--- config.mk ---
export PLATFORM = asap7
export DESIGN_NAME = regfile_wb_arbiter
export DESIGN_NICKNAME = d
export VERILOG_FILES = /design/src/rtl/regfile_wb_arbiter.sv
export SDC_FILE = /design/constraint.sdc
export NUM_CORES = 1
export LEC_CHECK = 0
export BUFFER_PORTS_ARGS = -buffer_cell BUFx2_ASAP7_75t_R
export CAP_MARGIN = 20
export CORE_MARGIN = 1
export CORE_UTILIZATION = 50
export CORNER = TC
export CTS_BUF_LIST = BUFx4_ASAP7_75t_R BUFx8_ASAP7_75t_R BUFx16f_ASAP7_75t_R
export DETAILED_ROUTE_END_ITERATION = 10
export GPL_TIMING_DRIVEN = 0
export HOLD_SLACK_MARGIN = 12.0
export PLACE_DENSITY_LB_ADDON = 0.1
export SLEW_MARGIN = 5
export SYNTH_ARGS = -nofsm -noshare
export SYNTH_HDL_FRONTEND = slang
export SYNTH_SLANG_ARGS = --single-unit
--- constraint.sdc ---
# times in ps, capacitances in fF
create_clock -name clk -period 755 [get_ports clk]
set_clock_uncertainty 15 [all_clocks]
set_input_delay 75.5 -clock clk [delete_from_list [all_inputs] [get_ports clk]]
set_output_delay 75.5 -clock clk [all_outputs]
set_load 1 [all_outputs]
--- src/rtl/regfile_wb_arbiter.sv ---
// Register-file write-back arbiter: grants one of NUM_REQ requesters per cycle onto a registered write port.
// Define RR_ARB_EN for round-robin arbitration; otherwise the lowest valid index wins.
module regfile_wb_arbiter #(
  parameter int NUM_REQ = 2,
  parameter int DATA_W  = 64,
  parameter int CNT_W   = 16
) (
  input  logic                      clk,
  input  logic                      rst,
  input  logic [NUM_REQ-1:0]        req_valid,
  input  logic [5*NUM_REQ-1:0]      req_rd,
  input  logic [DATA_W*NUM_REQ-1:0] req_wd,
  output logic [NUM_REQ-1:0]        req_ready,
  input  logic                      wb_hold,
  output logic                      rf_we,
  output logic [4:0]                rf_rd,
  output logic [DATA_W-1:0]         rf_wd,
  output logic [1:0]                grant_id,
  output logic [CNT_W-1:0]          conflict_cnt
);

  logic              found;
  logic [1:0]        win_idx;
  logic [4:0]        win_rd;
  logic [DATA_W-1:0] win_wd;
  logic              hs;
  logic [2:0]        nvalid;
  logic              multi;

`ifdef RR_ARB_EN
  logic [1:0] ptr;
  logic [2:0] cand;

  // Walk candidates pointer+1 .. pointer+NUM_REQ (mod NUM_REQ); first valid one wins.
  always_comb begin
    found   = 1'b0;
    win_idx = '0;
    win_rd  = '0;
    win_wd  = '0;
    cand    = '0;
    for (int unsigned k = 1; k <= NUM_REQ; k++) begin
      cand = {1'b0, ptr} + 3'(k);
      if (cand >= 3'(NUM_REQ))
        cand = cand - 3'(NUM_REQ);
      for (int unsigned i = 0; i < NUM_REQ; i++) begin
        if (!found && req_valid[i] && cand == 3'(i)) begin
          found   = 1'b1;
          win_idx = 2'(i);
          win_rd  = req_rd[5*i +: 5];
          win_wd  = req_wd[DATA_W*i +: DATA_W];
        end
      end
    end
  end

  always_ff @(posedge clk or posedge rst) begin
    if (rst)
      ptr <= 2'(NUM_REQ - 1);
    else if (hs)
      ptr <= win_idx;
  end
`else
  always_comb begin
    found   = 1'b0;
    win_idx = '0;
    win_rd  = '0;
    win_wd  = '0;
    for (int unsigned i = 0; i < NUM_REQ; i++) begin
      if (!found && req_valid[i]) begin
        found   = 1'b1;
        win_idx = 2'(i);
        win_rd  = req_rd[5*i +: 5];
        win_wd  = req_wd[DATA_W*i +: DATA_W];
      end
    end
  end
`endif

  assign hs = found && !wb_hold && !rst;

  always_comb begin
    req_ready = '0;
    for (int unsigned i = 0; i < NUM_REQ; i++)
      req_ready[i] = hs && (win_idx == 2'(i));
  end

  always_comb begin
    nvalid = '0;
    for (int unsigned i = 0; i < NUM_REQ; i++)
      nvalid = nvalid + 3'(req_valid[i]);
  end

  assign multi = (nvalid >= 3'd2);

  // x0 writes complete the handshake and update grant_id but never reach the port.
  always_ff @(posedge clk or posedge rst) begin
    if (rst) begin
      rf_we        <= 1'b0;
      rf_rd        <= '0;
      rf_wd        <= '0;
      grant_id     <= '0;
      conflict_cnt <= '0;
    end else begin
      rf_we <= hs && (win_rd != 5'd0);
      if (hs) begin
        grant_id <= win_idx;
        if (win_rd != 5'd0) begin
          rf_rd <= win_rd;
          rf_wd <= win_wd;
        end
      end
      if (multi && conflict_cnt != '1)
        conflict_cnt <= conflict_cnt + CNT_W'(1);
    end
  end

endmodule

==> results.sh <==
export IMPL_end_kind="flip-flop"
export IMPL_portBuffers=229
export IMPL_hold_slack_ps=19.2
export IMPL_rsz0062_at_grt="no"
export IMPL_fp_dieW_um=13.9
export IMPL_grt_usage=0.110
export IMPL_dp_hpwl_mm=1.37
export IMPL_worstSetupPathDepth=5
export IMPL_initial_utilization=0.512
export IMPL_gp_congestion=0.591
export IMPL_final_fill_count=759
export IMPL_dp_slack_ps=435
export IMPL_crit_type="reg2reg"
export IMPL_cp_common_cell="OR3x1"
export IMPL_vias=5874
export IMPL_ys_ff_latch=87
export IMPL_path_max_fanout=4
export IMPL_synth_cell_types=25
export IMPL_cts_sink_count=87
export IMPL_max_slew_worst_pin_slew_ps=66.2
export IMPL_cp_cell_sequence="OR5x1, OR3x1, OR3x1, OR3x1, XNOR2x2"
export IMPL_grt_max_degree=45
export IMPL_final_core_util=0.698
export IMPL_fin_crit_sh=0.410
export IMPL_status="finished clean"
export IMPL_drt_initial_drc_count=113
export IMPL_detail_route_antenna_nets=0
export IMPL_cts_hold_buf=0
export IMPL_htreeDepth=3
export IMPL_cts_made_buffers=9
export IMPL_clock_latency_ps=66
export IMPL_drtPass1Iterations=3
export IMPL_routed_wl_mm=1.74
export IMPL_finalCriticalPeriod_ps=310
export IMPL_std_cell_rows=43
export IMPL_grt_pass1_vias=5752
export IMPL_diodes=0
export IMPL_clockRootBuffer="BUFx4"
export IMPL_rr_startpoint="conflict_cnt[1]$_DFFE_PP0P_"
export IMPL_layout_commonest_cell="BUFx2"
export IMPL_die_height_um=13.9
export IMPL_r2r_cells=5
export IMPL_syn_cell_area_um2=70.4
export IMPL_crit_arrival_ps=344
export IMPL_finalHoldViolations=0
export IMPL_dieArea_um2=192
export IMPL_cpMaxStageDelayCell="DFFASRHQNx1"
export IMPL_path_buf_inv=0
export IMPL_cp_required_ps=789
export IMPL_dr_wl_m4_um=202
export IMPL_setup_viol=0
export IMPL_postCtsSetupRepairBufs=0
export IMPL_crit_path_start_kind="flip-flop"
export IMPL_ys_warn_count=1
export IMPL_nets=961
export IMPL_coreArea_um2=137
export IMPL_crit_end="conflict_cnt[14]$_DFFE_PP0P_"
export IMPL_r2r_end="conflict_cnt[14]$_DFFE_PP0P_"
export IMPL_leakage_uw=0.0664
export IMPL_min_path_type="in2async"
export IMPL_overflow=0
export IMPL_fmax_mhz=3230
export IMPL_cts_resized=0
export IMPL_area_delta_synth_final_pct=36.3
export IMPL_post_drt_via_cell_ratio=6.46
export IMPL_critPathLaunch="conflict_cnt[1]$_DFFE_PP0P_"
export IMPL_p_per_area_nw_per_um2=4400
export IMPL_cts_tree="built"
export IMPL_avgSynthCellArea_um2=0.144
export IMPL_wl_per_cell_um=1.92
export IMPL_critPathTopFamily="simple AND/OR/NAND/NOR gates"
export IMPL_fin_ws_ps=445
export IMPL_cap_violations=0
export IMPL_clk_path_buf_depth=2
export IMPL_cts_clk_slew_worst_paths_ps=27
export IMPL_m3_length_um=795
export IMPL_syn_inst=490
export IMPL_maxSlewHeadroom=0.793
export IMPL_cpPeakStageDelay_ps=77
export IMPL_vdd_drop_max_v=0.00225
export IMPL_fin_setup_tns_ps=0
export IMPL_drv_slew=0
export IMPL_m2_length_um=613
export IMPL_drcViolationCount=0
export IMPL_final_layout_size_suffix_gt1_frac=0.457
export IMPL_final_cell_mix="BUFx2 (254), INVx1 (90), DFFASRHQNx1 (87), TIEHIx1 (87), OR3x1 (71)"
export IMPL_pin_count=233
export IMPL_r2r_slack_ps=445
export IMPL_seq_area_frac_synth=0.469
export IMPL_p_total_uw=422
export IMPL_grt_pass1_wl_mm=2.69
-- cell families after synthesis --
family                 Yosys count  synth area share
AO/OA/AOI/OAI                  149             0.246
XOR/XNOR                        11            0.0251
buffers and inverters          130             0.115
flip-flops                      87             0.469
other                            2           0.00124
AND/OR/NAND/NOR                111             0.144
-- tightest hold or removal path: stages --
cell,delay [ps]
BUFx2,18
INVx3,11
BUFx24,27
-- flip-flops by register name (all words and copies together), names as in the netlist --
register      cells
rf_we             1
rf_rd             5
grant_id          1
rf_wd            64
conflict_cnt     16
-- layout make-up --
cell class	count	area, µm²	area share
Sequential cell	87	33.0	0.344
Multi-Input combinational cell	271	29.2	0.305
Timing Repair Buffer	231	17.6	0.183
Buffer	39	4.10	0.0427
Inverter	91	4.01	0.0418
Tie cell	88	3.85	0.0401
Tap cell	86	2.51	0.0262
Clock buffer	11	1.27	0.0132
Clock inverter	5	0.379	0.00395
-- Yosys cell counts (all sizes together) --
| master | number | area share |
|---|---|---|
| DFFASRHQN | 87 | 0.47 |
| XNOR2 | 11 | 0.025 |
| AO22 | 64 | 0.12 |
| OR3 | 71 | 0.088 |
| OAI21 | 9 | 0.015 |
| AND5 | 1 | 0.0041 |
| OA21 | 70 | 0.10 |
| OAI22 | 2 | 0.0041 |
| INV | 91 | 0.057 |
| TIELO | 1 | 0.00062 |
| AND2 | 5 | 0.0062 |
| NAND2 | 13 | 0.016 |
| OR5 | 1 | 0.0017 |
| NOR2 | 5 | 0.0070 |
| TIEHI | 1 | 0.00062 |
| OR2 | 1 | 0.0012 |
| AND3 | 5 | 0.0062 |
| AO21 | 1 | 0.0012 |
| OR4 | 4 | 0.0058 |
| BUF | 39 | 0.058 |
| AOI21 | 3 | 0.0050 |
| AND4 | 5 | 0.0073 |
-- power breakdown --
group	switching [µW]	internal (µW)	leakage, µW	total [µW]
registers	16.3	164	0.0159	181
clock network	47.4	33.0	0.00196	80.4
logic	72.4	88.1	0.0486	161
-- per-layer routing --
layer,part of all wire,track usage
M2,0.35,0.236
M3,0.46,0.207
M4,0.12,0.0437
M5,0.075,0.0574
M6,0,0
M7,0,0
-- stage by stage --
stage	std cells	area, µm²
4_1_cts	909	95.9
3_5_place_dp	893	94.2
5_1_grt	909	95.9
3_3_place_gp	891	93.3
6_report	909	95.9
2_1_floorplan	576	74.1
-- worst min-delay path by stage --
stage / end / slack, ps / cells past startpoint
5_1_grt: conflict_cnt[2]$_DFFE_PP0P_ / 16 / 3
3_3_place_gp: rf_rd[3]$_DFFE_PP0P_ / 43 / 1
2_1_floorplan: rf_rd[3]$_DFFE_PP0P_ / 41 / 1
4_1_cts: conflict_cnt[0]$_DFFE_PP0P_ / 20 / 3
3_5_place_dp: rf_rd[1]$_DFFE_PP0P_ / 43 / 1
6_report: conflict_cnt[0]$_DFFE_PP0P_ / 19 / 3
Power figures use the tool's default switching activity.
